### config.mk
export PLATFORM = ihp-sg13g2
export DESIGN_NAME = traffic_conflict_monitor
export DESIGN_NICKNAME = d
export VERILOG_FILES = /design/src/rtl/traffic_conflict_monitor.sv
export SDC_FILE = /design/constraint.sdc
export NUM_CORES = 1
export LEC_CHECK = 0
export BUFFER_PORTS_ARGS = -buffer_cell sg13g2_buf_2
export CELL_PAD_IN_SITES_DETAIL_PLACEMENT = 0
export CELL_PAD_IN_SITES_GLOBAL_PLACEMENT = 1
export CORE_MARGIN = 24
export CORE_UTILIZATION = 23
export CTS_CLUSTER_SIZE = 4
export DETAILED_ROUTE_END_ITERATION = 8
export HOLD_SLACK_MARGIN = 0.08
export PLACE_DENSITY_LB_ADDON = 0.2
export SYNTH_ARGS = -nofsm -noshare
export SYNTH_HDL_FRONTEND = slang
export SYNTH_SLANG_ARGS = --single-unit
### constraint.sdc
create_clock -name clk -period 4.9 [get_ports clk]
set_input_delay 0.98 -clock clk [delete_from_list [all_inputs] [get_ports clk]]
set_output_delay 0.98 -clock clk [all_outputs]
set_load 0.01 [all_outputs]
### src/rtl/traffic_conflict_monitor.sv
// Safety supervisor between the traffic light controller and the lamp drivers.
// It passes legal NS/EW one-hot light codes through with one cycle of latency.
// On a conflict, an illegal code, an illegal sequence or a short yellow it
// latches the first cause and flashes red on both directions. An operator
// clear, taken only while both inputs are red, starts a timed all-red
// recovery before passthrough resumes.
//
// Ports:
//   clk          system clock, all logic on posedge
//   rst          asynchronous active-high reset
//   ns_light_in  controller NS code (001 green, 010 yellow, 100 red)
//   ew_light_in  controller EW code, same encoding
//   fault_clr    operator fault clear, level-sampled each cycle
//   ns_lamp      registered NS lamp drive
//   ew_lamp      registered EW lamp drive
//   fault        high from fault entry until recovery completes
//   fault_code   first-fault cause (1 encoding, 2 conflict, 3 sequence, 4 short yellow)
module traffic_conflict_monitor #(
  parameter int unsigned        TIMER_W    = 16,
  parameter logic [TIMER_W-1:0] MIN_YELLOW = 16'd10000,
  parameter logic [TIMER_W-1:0] FLASH_HALF = 16'd25000,
  parameter logic [TIMER_W-1:0] ALL_RED    = 16'd5000
) (
  input  logic       clk,
  input  logic       rst,
  input  logic [2:0] ns_light_in,
  input  logic [2:0] ew_light_in,
  input  logic       fault_clr,
  output logic [2:0] ns_lamp,
  output logic [2:0] ew_lamp,
  output logic       fault,
  output logic [2:0] fault_code
);

  localparam logic [2:0] GRN  = 3'b001;
  localparam logic [2:0] YEL  = 3'b010;
  localparam logic [2:0] RED  = 3'b100;
  localparam logic [2:0] DARK = 3'b000;
  localparam logic [TIMER_W-1:0] ONE = TIMER_W'(1);

  typedef enum logic [1:0] {
    ST_NORMAL  = 2'd0,
    ST_FAULT   = 2'd1,
    ST_RECOVER = 2'd2
  } state_e;

  state_e             state_q, state_d;
  logic [2:0]         ns_lamp_q, ns_lamp_d;
  logic [2:0]         ew_lamp_q, ew_lamp_d;
  logic               fault_q, fault_d;
  logic [2:0]         fault_code_q, fault_code_d;
  logic [2:0]         ns_prev_q, ew_prev_q;
  logic [TIMER_W-1:0] ns_ycnt_q, ns_ycnt_d;
  logic [TIMER_W-1:0] ew_ycnt_q, ew_ycnt_d;
  logic [TIMER_W-1:0] flash_cnt_q, flash_cnt_d;
  logic               flash_on_q, flash_on_d;
  logic [TIMER_W-1:0] rec_cnt_q, rec_cnt_d;
  logic [2:0]         chk_code;

  function automatic logic legal_code(input logic [2:0] c);
    return (c == GRN) || (c == YEL) || (c == RED);
  endfunction

  function automatic logic bad_trans(input logic [2:0] prev, input logic [2:0] cur);
    return ((prev == GRN) && (cur == RED)) ||
           ((prev == RED) && (cur == YEL)) ||
           ((prev == YEL) && (cur == GRN));
  endfunction

  // Consecutive-yellow length: 1 on entry, saturating count while held.
  function automatic logic [TIMER_W-1:0] ycnt_next(input logic [TIMER_W-1:0] cnt,
                                                   input logic [2:0] prev,
                                                   input logic [2:0] cur);
    logic [TIMER_W-1:0] n;
    n = cnt;
    if (cur == YEL) begin
      if (prev != YEL)        n = ONE;
      else if (cnt != '1)     n = cnt + ONE;
    end
    return n;
  endfunction

  function automatic logic short_yel(input logic [TIMER_W-1:0] cnt,
                                     input logic [2:0] prev,
                                     input logic [2:0] cur);
    return (prev == YEL) && (cur == RED) && (cnt < MIN_YELLOW);
  endfunction

  // Safety checks, lowest code has priority.
  always_comb begin
    chk_code = 3'd0;
    if (!legal_code(ns_light_in) || !legal_code(ew_light_in)) begin
      chk_code = 3'd1;
    end else if ((ns_light_in != RED) && (ew_light_in != RED)) begin
      chk_code = 3'd2;
    end else if (bad_trans(ns_prev_q, ns_light_in) || bad_trans(ew_prev_q, ew_light_in)) begin
      chk_code = 3'd3;
    end else if (short_yel(ns_ycnt_q, ns_prev_q, ns_light_in) ||
                 short_yel(ew_ycnt_q, ew_prev_q, ew_light_in)) begin
      chk_code = 3'd4;
    end
  end

  always_comb begin
    ns_ycnt_d = ycnt_next(ns_ycnt_q, ns_prev_q, ns_light_in);
    ew_ycnt_d = ycnt_next(ew_ycnt_q, ew_prev_q, ew_light_in);
  end

  // Supervisor next-state and registered-output logic.
  always_comb begin
    state_d      = state_q;
    ns_lamp_d    = ns_lamp_q;
    ew_lamp_d    = ew_lamp_q;
    fault_d      = fault_q;
    fault_code_d = fault_code_q;
    flash_cnt_d  = flash_cnt_q;
    flash_on_d   = flash_on_q;
    rec_cnt_d    = rec_cnt_q;

    unique case (state_q)
      ST_NORMAL: begin
        if (chk_code != 3'd0) begin
          state_d      = ST_FAULT;
          fault_d      = 1'b1;
          fault_code_d = chk_code;
          flash_cnt_d  = '0;
          flash_on_d   = 1'b1;
          ns_lamp_d    = RED;
          ew_lamp_d    = RED;
        end else begin
          ns_lamp_d = ns_light_in;
          ew_lamp_d = ew_light_in;
        end
      end

      ST_FAULT: begin
        if (flash_cnt_q == FLASH_HALF - ONE) begin
          flash_cnt_d = '0;
          flash_on_d  = ~flash_on_q;
        end else begin
          flash_cnt_d = flash_cnt_q + ONE;
        end
        ns_lamp_d = flash_on_d ? RED : DARK;
        ew_lamp_d = flash_on_d ? RED : DARK;
        if (fault_clr && (ns_light_in == RED) && (ew_light_in == RED)) begin
          state_d   = ST_RECOVER;
          ns_lamp_d = RED;
          ew_lamp_d = RED;
          rec_cnt_d = '0;
        end
      end

      ST_RECOVER: begin
        ns_lamp_d = RED;
        ew_lamp_d = RED;
        rec_cnt_d = rec_cnt_q + ONE;
        if (chk_code != 3'd0) begin
          state_d      = ST_FAULT;
          fault_code_d = chk_code;
          flash_cnt_d  = '0;
          flash_on_d   = 1'b1;
        end else if (rec_cnt_q == ALL_RED - ONE) begin
          state_d      = ST_NORMAL;
          fault_d      = 1'b0;
          fault_code_d = 3'd0;
        end
      end

      default: begin
        state_d   = ST_NORMAL;
        ns_lamp_d = RED;
        ew_lamp_d = RED;
      end
    endcase
  end

  always_ff @(posedge clk or posedge rst) begin
    if (rst) begin
      state_q      <= ST_NORMAL;
      ns_lamp_q    <= RED;
      ew_lamp_q    <= RED;
      fault_q      <= 1'b0;
      fault_code_q <= 3'd0;
      ns_prev_q    <= RED;
      ew_prev_q    <= RED;
      ns_ycnt_q    <= '0;
      ew_ycnt_q    <= '0;
      flash_cnt_q  <= '0;
      flash_on_q   <= 1'b0;
      rec_cnt_q    <= '0;
    end else begin
      state_q      <= state_d;
      ns_lamp_q    <= ns_lamp_d;
      ew_lamp_q    <= ew_lamp_d;
      fault_q      <= fault_d;
      fault_code_q <= fault_code_d;
      ns_prev_q    <= ns_light_in;
      ew_prev_q    <= ew_light_in;
      ns_ycnt_q    <= ns_ycnt_d;
      ew_ycnt_q    <= ew_ycnt_d;
      flash_cnt_q  <= flash_cnt_d;
      flash_on_q   <= flash_on_d;
      rec_cnt_q    <= rec_cnt_d;
    end
  end

  assign ns_lamp    = ns_lamp_q;
  assign ew_lamp    = ew_lamp_q;
  assign fault      = fault_q;
  assign fault_code = fault_code_q;

endmodule

==> impl_metrics.env, run 1 <==
export IMPL_synth_area_leaders="dfrbpq_1 48%, o21ai_1 10%, nand2_1 6.8%"
export IMPL_slew_viol_final=0
export IMPL_synth_top_area_share_pct=47.9
export IMPL_post_route_period_util_pct=49.5
export IMPL_holdCritPathClass="flip-flop to flip-flop"
export IMPL_p_per_area_mw_per_mm2=204
export IMPL_yosys_area_top_type="dfrbpq_1"
export IMPL_finalHoldViolCount=0
export IMPL_antenna_found_initial=0
export IMPL_die_y_um=240
export IMPL_worst_setup_path_start_kind="primary input"
export IMPL_core_area_mm2=0.0363
export IMPL_syn_area_mm2=0.00848
export IMPL_peakVddDrop_mv=3.24
export IMPL_nets=613
export IMPL_period_needed_ns=2.42
export IMPL_io_buffers=18
export IMPL_fin_util_pct=25.9
export IMPL_htree_levels=4
export IMPL_crit_arrival_ns=2.59
export IMPL_fillCellCount=2512
export IMPL_ys_seq_area_share_pct=47.9
export IMPL_drt_iter0_drc=204
export IMPL_root_buffer="buf_8"
export IMPL_setup_viol_count_final=0
export IMPL_crit_fanout=8
export IMPL_drcViolationCount=0
export IMPL_ys_flop_type="dfrbpq_1"
export IMPL_synth_commonest_cells="95 x o21ai_1, 83 x dfrbpq_1, 80 x nand2_1"
export IMPL_grt_pass1_vias=4169
export IMPL_rsz0062_at_grt="false"
export IMPL_initial_core_util_pct=23.4
export IMPL_slew_headroom_pct=79.2
export IMPL_instances_no_fill=615
export IMPL_ant_nets=0
export IMPL_clock_latency_ns=0.30
export IMPL_die_width_um=240
export IMPL_critPathCaptureType="flip-flop"
export IMPL_post_dp_hpwl_um=12400
export IMPL_synth_fp_nets=575
export IMPL_max_clock_freq_ghz=0.413
export IMPL_grt_overflow_total=0
export IMPL_status="complete, but fails checks"
export IMPL_yosysWarnings=1
export IMPL_clock_tree_buffer_depth=2
export IMPL_synth_most_common_cell="o21ai_1"
export IMPL_power_mw=1.92
export IMPL_vias_per_cell=6.50
export IMPL_design_area_mm2=0.00939
export IMPL_drv_fanout=1
export IMPL_gp_congestion=0.464
export IMPL_hold_slack_ns=0.293
export IMPL_area_growth_pct=10.7
export IMPL_path_clk_slew_ns=0.03
export IMPL_p_leak_nw=1720
export IMPL_holdBufCountCts=0
export IMPL_place_ws_ns=2.16
export IMPL_fin_skew_ns=0.00413
export IMPL_setup_ws_ns=2.48
export IMPL_syn_avg_cell_area_um2=15.0
export IMPL_routed_wl_um=16400
export IMPL_violations="max-fanout violations"
export IMPL_tap_cells=0
export IMPL_vias=3995
export IMPL_layout_drive_gt1_share_pct=6.99
export IMPL_placementRows=50
export IMPL_antenna_cells=0
export IMPL_placed_area_mm2=0.00857
export IMPL_synth_cell_types=31
export IMPL_cts_tree="built"
export IMPL_grtUsageTotal_pct=3.95
export IMPL_crit_required_ns=5.07
export IMPL_cts_resized=0
export IMPL_die_area_mm2=0.0576
export IMPL_postCtsSetupBuffers=0
export IMPL_numCtsBuffers=17
export IMPL_drt_first_pass_iters=4
export IMPL_critPathKind="primary input to flip-flop"
export IMPL_io_pins=19
export IMPL_wl_per_cell_um=26.6
export IMPL_netlist_instances=566
export IMPL_grt_pass1_wl_um=26600
export IMPL_yosys_register_bits=83
export IMPL_fin_setup_tns_ns=0
export IMPL_place_inst=585
export IMPL_maxCapViolations=0
export IMPL_grt_max_degree=17
export IMPL_worst_slew_pin_slew_ns=0.522
export IMPL_clock_sinks=83
## critical path, cell delays in order
cell and delay (ns):
buf_2 0.08, nor2b_1 0.19, nor2b_1 0.16, nor2_1 0.08
or4_1 0.21, nor4_2 0.34, buf_1 0.22, buf_1 0.17
nand2_1 0.08, o21ai_1 0.08
## sequential cells by signal (all words and copies together) (netlist names)
register / cells
state_q: 2
ns_lamp: 3
ns_prev_q: 3
flash_cnt_q: 16
fault: 1
fault_code: 3
ew_ycnt_q: 16
rec_cnt_q: 16
ns_ycnt_q: 16
ew_prev_q: 3
flash_on_q: 1
ew_lamp: 3
## cell families (layout without fill, tap and decap cells)
group           count (synthesis)  in the layout  share of synthesized area, %
flops                          83             83                          47.9
compound gates                152            152                          17.1
mux                             1              1                         0.214
buf+inv                        62            111                          5.71
xor+xnor                       10             10                          1.71
simple gates                  258            258                          27.3
## area by class of cell
type,count,area (um2),area share [%]
clock buffer,17,749,7.98
multi-input combinational,421,3930,41.9
timing repair buffer,55,432,4.60
sequential,83,4070,43.3
clock inverter,13,70.8,0.753
inverter,26,142,1.51
## metal layers
metal	vias to the layer above	wire length [um]	track usage [%]	part of all wire [%]
Metal3	46	7240	6.54	44
Metal4	5	131	0	0.80
Metal5	-	56	0	0.34
Metal1	2121	-	-	-
Metal2	1823	8940	9.54	55
## final timing paths
kind / end / startpoint / slack [ns] / cells past startpoint
hold reg to reg: ns_ycnt_q[10] / ns_ycnt_q[10] / 0.29 / 1
hold / removal: ns_ycnt_q[10] / ns_ycnt_q[10] / 0.29 / 1
max in group asynchronous: ew_lamp[0] / rst / 3.09 / 5
setup reg to reg: flash_cnt_q[0] / ns_ycnt_q[9] / 3.16 / 8
min in group asynchronous: rec_cnt_q[15] / rst / 0.99 / 2
setup / recovery: flash_cnt_q[0] / ns_light_in[2] / 2.48 / 10
## report_power, final
group | total (mW) | internal, mW | switching (mW)
registers | 1.05 | 1.00 | 0.0500
clock network | 0.729 | 0.496 | 0.231
logic | 0.134 | 0.0520 | 0.0822
## placed cells by master, fill, tap and decap left out, types with 8 or more instances in the layout
master	netlist	final
nor2b_1	10	10
and2_1	17	17
inv_1	26	39
buf_1	22	37
a21oi_1	32	32
buf_2	7	18
nand4_1	13	13
buf_16	0	16
a21o_1	11	11
a22oi_1	12	12
and4_1	8	8
and3_1	12	12
xnor2_1	9	9
nor3_1	14	14
nand2b_1	9	9
nor4_1	11	11
nor2_1	35	35
nand3_1	33	33
o21ai_1	95	95
nand2_1	80	80
dfrbpq_1	83	83
Note: power is estimated with default switching activity, not from simulation.
==> run 2: changes to the inputs <==
- clock period: 4.9 -> 2.1 ns (I/O delays scaled with it)
==> run 2 against run 1 <==
The flow still finishes with violations (max-fanout violations); hold slack got worse by 0.043 ns; clock skew is 0.0066 ns higher; clock-buffer cell count stayed put; sequential power grew 130%; non-clock buffer count increased by 6; largest power group unchanged; critical path type is now flip-flop to flip-flop.
==> impl_metrics.env, run 2 (same netlist as run 1, synthesis figures left out) <==
export IMPL_status="complete, but fails checks"
export IMPL_violations="max-fanout violations"
export IMPL_die_width_um=240
export IMPL_period_needed_ns=1.73
export IMPL_io_buffers=18
export IMPL_cp_cell_sequence="nand3_1, nor3_1, nor4_1, nor2_1, nand4_1, o21ai_1, a22oi_1"
export IMPL_hold_slack_ns=0.250
export IMPL_placementRows=50
export IMPL_worst_slew_pin_slew_ns=0.443
export IMPL_clock_tree_buffer_depth=2
export IMPL_tap_cells=0
export IMPL_core_area_mm2=0.0363
export IMPL_layout_drive_gt1_share_pct=7.57
export IMPL_post_dp_hpwl_um=12600
export IMPL_drt_first_pass_iters=4
export IMPL_p_leak_nw=1720
export IMPL_critPathCaptureType="flip-flop"
export IMPL_cts_tree="built"
export IMPL_antenna_found_initial=0
export IMPL_cpPeakStageDelay_ns=0.42
export IMPL_slew_headroom_pct=82.3
export IMPL_drt_iter0_drc=132
export IMPL_drv_fanout=1
export IMPL_vias=3954
export IMPL_post_route_period_util_pct=82.3
export IMPL_grtUsageTotal_pct=4.03
export IMPL_antenna_cells=0
export IMPL_drcViolationCount=0
export IMPL_setup_viol_count_final=0
export IMPL_routed_wl_um=16700
export IMPL_cp_slowest_cell="nand4_1"
export IMPL_gp_congestion=0.463
export IMPL_rrSetupSlack_ns=0.37
export IMPL_ant_nets=0
export IMPL_crit_arrival_ns=1.89
export IMPL_worst_setup_path_start_kind="flip-flop"
export IMPL_clock_latency_ns=0.30
export IMPL_design_area_mm2=0.00944
export IMPL_finalHoldViolCount=0
export IMPL_rsz0062_at_grt="false"
export IMPL_maxCapViolations=0
export IMPL_instances_no_fill=621
export IMPL_crit_fanout=7
export IMPL_vias_per_cell=6.37
export IMPL_peakVddDrop_mv=7.64
export IMPL_p_per_area_mw_per_mm2=475
export IMPL_fin_skew_ns=0.0107
export IMPL_root_buffer="buf_8"
export IMPL_max_clock_freq_ghz=0.579
export IMPL_grt_overflow_total=0
export IMPL_htree_levels=4
export IMPL_path_clk_slew_ns=0.03
export IMPL_cts_resized=0
export IMPL_placed_area_mm2=0.00862
export IMPL_grt_pass1_wl_um=26800
export IMPL_fin_setup_tns_ns=0
export IMPL_grt_pass1_vias=4075
export IMPL_numCtsBuffers=17
export IMPL_layout_common_cells="95 x o21ai_1, 83 x dfrbpq_1, 80 x nand2_1"
export IMPL_holdBufCountCts=0
export IMPL_final_common_cell="o21ai_1"
export IMPL_critPathKind="flip-flop to flip-flop"
export IMPL_io_pins=19
export IMPL_place_inst=591
export IMPL_crit_required_ns=2.26
export IMPL_holdCritPathClass="primary input to flip-flop"
export IMPL_nets=619
export IMPL_die_area_mm2=0.0576
export IMPL_wl_per_cell_um=26.9
export IMPL_area_growth_pct=11.3
export IMPL_clock_sinks=83
export IMPL_grt_max_degree=17
export IMPL_initial_core_util_pct=23.4
export IMPL_postCtsSetupBuffers=0
export IMPL_slew_viol_final=0
export IMPL_die_y_um=240
-- run 2: changes by cell type in the layout (fill, tap and decap cells not counted) --
cell	before	now
buf_1	37	39
buf_2	18	22
-- run 2: through the flow --
step,setup slack (ns),power [mW],utilization [%]
floorplan,0.0341,2.68,-
global placement,0.205,2.80,23.8
detailed placement,0.198,2.81,23.8
CTS,0.329,4.54,26.0
global route,0.173,4.66,26.0
finish,0.372,4.49,26.0
-- run 2: report_power, final --
part | internal (mW) | switching [mW] | total [mW]
clock network | 1.16 | 0.550 | 1.71
registers | 2.34 | 0.115 | 2.45
logic | 0.123 | 0.202 | 0.325
-- run 2: worst paths after layout --
check,start,to,depth (start not counted)
setup / recovery,ns_ycnt_q[9],fault,7
hold / removal,ns_light_in[1],ns_prev_q[1],1
setup reg to reg,ns_ycnt_q[9],fault,7
hold reg to reg,flash_on_q,flash_on_q,1
max in group asynchronous,rst,ns_lamp[0],4
min in group asynchronous,rst,rec_cnt_q[3],2
-- run 2: area by class of cell --
type / instances / area, um2
Inverter: 26 / 142
Fill cell: 2502 / 26800
Multi-Input combinational cell: 421 / 3930
Clock inverter: 13 / 70.8
Sequential cell: 83 / 4070
Clock buffer: 17 / 749
Timing Repair Buffer: 61 / 483
-- run 2: worst max-delay path, delay by kind of cell (launching register included) --
family | cells | cell delay [ns]
AND/OR/NAND/NOR | 5 | 1.10
AO/OA/AOI/OAI | 2 | 0.29
flip-flops | 1 | 0.21
-- run 2: routing by layer --
layer	GRT usage, %	vias up	wire (um)
Metal5	0	-	0
Metal4	0	0	109
Metal3	6.30	36	7000
Metal2	10.2	1784	9620
Metal1	-	2134	-
==> run 3: changes to the inputs <==
- clock period: 2.1 -> 1.7 ns (I/O delays scaled with it)
==> run 3 against run 2 <==
The run still ends with max-fanout violations unresolved; worst setup slack got worse by 0.078 ns; first-iteration DRC count grew 24%; combinational power increased by 22%; non-clock buffer count rose by 22; hold slack got worse by 0.087 ns; die area stayed put; global-route usage barely moved; routed wire length decreased by 0.22%; clock skew decreased by 0.0057 ns; largest power group unchanged; fmax is 23% higher; sequential power is 24% higher; clock-buffer cell count is the same.
==> impl_metrics.env, run 3 (same netlist as run 1, synthesis figures left out) <==
export IMPL_status="complete, but fails checks"
export IMPL_violations="max-fanout violations"
export IMPL_finalHoldViolCount=0
export IMPL_antenna_cells=0
export IMPL_rrSetupSlack_ns=0.29
export IMPL_multi_input_area_mm2=0.00393
export IMPL_numCtsBuffers=17
export IMPL_place_inst=611
export IMPL_holdCritPathClass="primary input to flip-flop"
export IMPL_seqCellArea_mm2=0.00407
export IMPL_maxCapViolations=0
export IMPL_instances_no_fill=643
export IMPL_p_per_area_mw_per_mm2=574
export IMPL_cp_startpoint="ns_prev_q[2]"
export IMPL_die_width_um=240
export IMPL_grt_pass1_vias=4156
export IMPL_nets=641
export IMPL_holdBufCountCts=0
export IMPL_critPathCaptureType="flip-flop"
export IMPL_slew_viol_final=0
export IMPL_rsz0062_at_grt="false"
export IMPL_worst_slew_pin_slew_ns=0.315
export IMPL_worst_setup_path_start_kind="flip-flop"
export IMPL_critPathKind="flip-flop to flip-flop"
export IMPL_drt_iter0_drc=164
export IMPL_path_clk_slew_ns=0.03
export IMPL_r2r_cells=9
export IMPL_post_dp_hpwl_um=12500
export IMPL_peakVddDrop_mv=7.21
export IMPL_layout_drive_gt1_share_pct=8.09
export IMPL_period_needed_ns=1.41
export IMPL_grt_pass1_wl_um=27300
export IMPL_die_area_mm2=0.0576
export IMPL_design_area_mm2=0.00964
export IMPL_area_growth_pct=13.6
export IMPL_grt_overflow_total=0
export IMPL_routed_wl_um=16700
export IMPL_crit_required_ns=1.87
export IMPL_fin_skew_ns=0.00498
export IMPL_gp_congestion=0.463
export IMPL_clock_tree_buffer_depth=2
export IMPL_vias_per_cell=6.32
export IMPL_vias=4063
export IMPL_layout_common_cells="95 x o21ai_1, 83 x dfrbpq_1, 80 x nand2_1"
export IMPL_hold_start="ns_light_in[1]"
export IMPL_p_leak_nw=1700
export IMPL_hold_end="ns_prev_q[1]"
export IMPL_crit_arrival_ns=1.58
export IMPL_wl_metal2_um=9520
export IMPL_io_buffers=18
export IMPL_setup_viol_count_final=0
export IMPL_final_common_cell="o21ai_1"
export IMPL_grt_max_degree=17
export IMPL_drcViolationCount=0
export IMPL_crit_fanout=8
export IMPL_initial_core_util_pct=23.4
export IMPL_worst_r2r_endpoint="flash_cnt_q[3]"
export IMPL_grtUsageTotal_pct=4.04
export IMPL_drt_first_pass_iters=4
export IMPL_root_buffer="buf_8"
export IMPL_power_mw=5.53
export IMPL_placed_area_mm2=0.00880
export IMPL_slew_headroom_pct=87.4
export IMPL_fillCellCount=2523
export IMPL_dr_max_layer_used="Metal4"
export IMPL_min_path_cells=1
export IMPL_io_pins=19
export IMPL_max_clock_freq_ghz=0.711
export IMPL_htree_levels=4
export IMPL_route_metal3_wl_um=6930
export IMPL_clock_latency_ns=0.30
export IMPL_post_route_period_util_pct=82.8
export IMPL_fin_util_pct=26.6
export IMPL_cts_tree="built"
export IMPL_core_area_mm2=0.0363
export IMPL_die_y_um=240
export IMPL_ant_nets=0
export IMPL_placementRows=50
export IMPL_antenna_found_initial=0
export IMPL_drv_fanout=1
export IMPL_clock_sinks=83
export IMPL_wl_per_cell_um=26.0
export IMPL_r2r_start="ns_prev_q[2]"
export IMPL_wl_metal4_um=245
export IMPL_tap_cells=0
[run 3: worst max-delay path by stage]
stage	depth (start not counted)	end
after floorplan	10	flash_cnt_q[3]
after global placement	10	flash_cnt_q[1]
after detailed placement	10	flash_cnt_q[4]
after CTS	7	fault
after global routing	7	flash_cnt_q[11]
final	9	flash_cnt_q[3]
[run 3: metrics by stage]
stage / setup WS (ns) / hold slack (ns) / setup TNS [ns]
floorplan: 0.229 / 0.270 / 0
global placement: 0.000354 / 0.283 / 0
detailed placement: -0.0301 / 0.293 / -0.207
CTS: 0.115 / 0.120 / 0
global route: 0.135 / 0.130 / 0
finish: 0.293 / 0.163 / 0
[run 3: worst max-delay path, cell delays in order, from the launching register on]
cell	delay [ns]
dfrbpq_1	0.19
nand2_1	0.06
or2_1	0.10
o21ai_1	0.08
or4_1	0.24
nor4_2	0.18
buf_8	0.13
buf_2	0.13
nand2_1	0.07
o21ai_1	0.09
[run 3: where the power goes]
group / switching [mW] / internal [mW]
Combinational: 0.240 / 0.157
Sequential: 0.146 / 2.89
Clock: 0.666 / 1.43
Total: 1.05 / 4.48
[run 3: area by class of cell]
class                   count  area share [%]
multi-input cells         421            40.8
clock inverters            13           0.734
clock buffers              17            7.77
flip-flops and latches     83            42.2
inverters                  26            1.49
repair buffers             83            7.00
[run 3: routing by layer]
layer,track usage (%),vias to the layer above
Metal1,-,2186
Metal2,10.5,1825
Metal3,6.15,52
Metal5,0,-
Metal4,0,0
[run 3: timing repair]
| item | 4_1_cts | 5_1_grt |
|---|---|---|
| gates resized for setup | 0 | 0 |
| setup endpoints to repair | 0 | 1 |
| setup buffers | 0 | 2 |
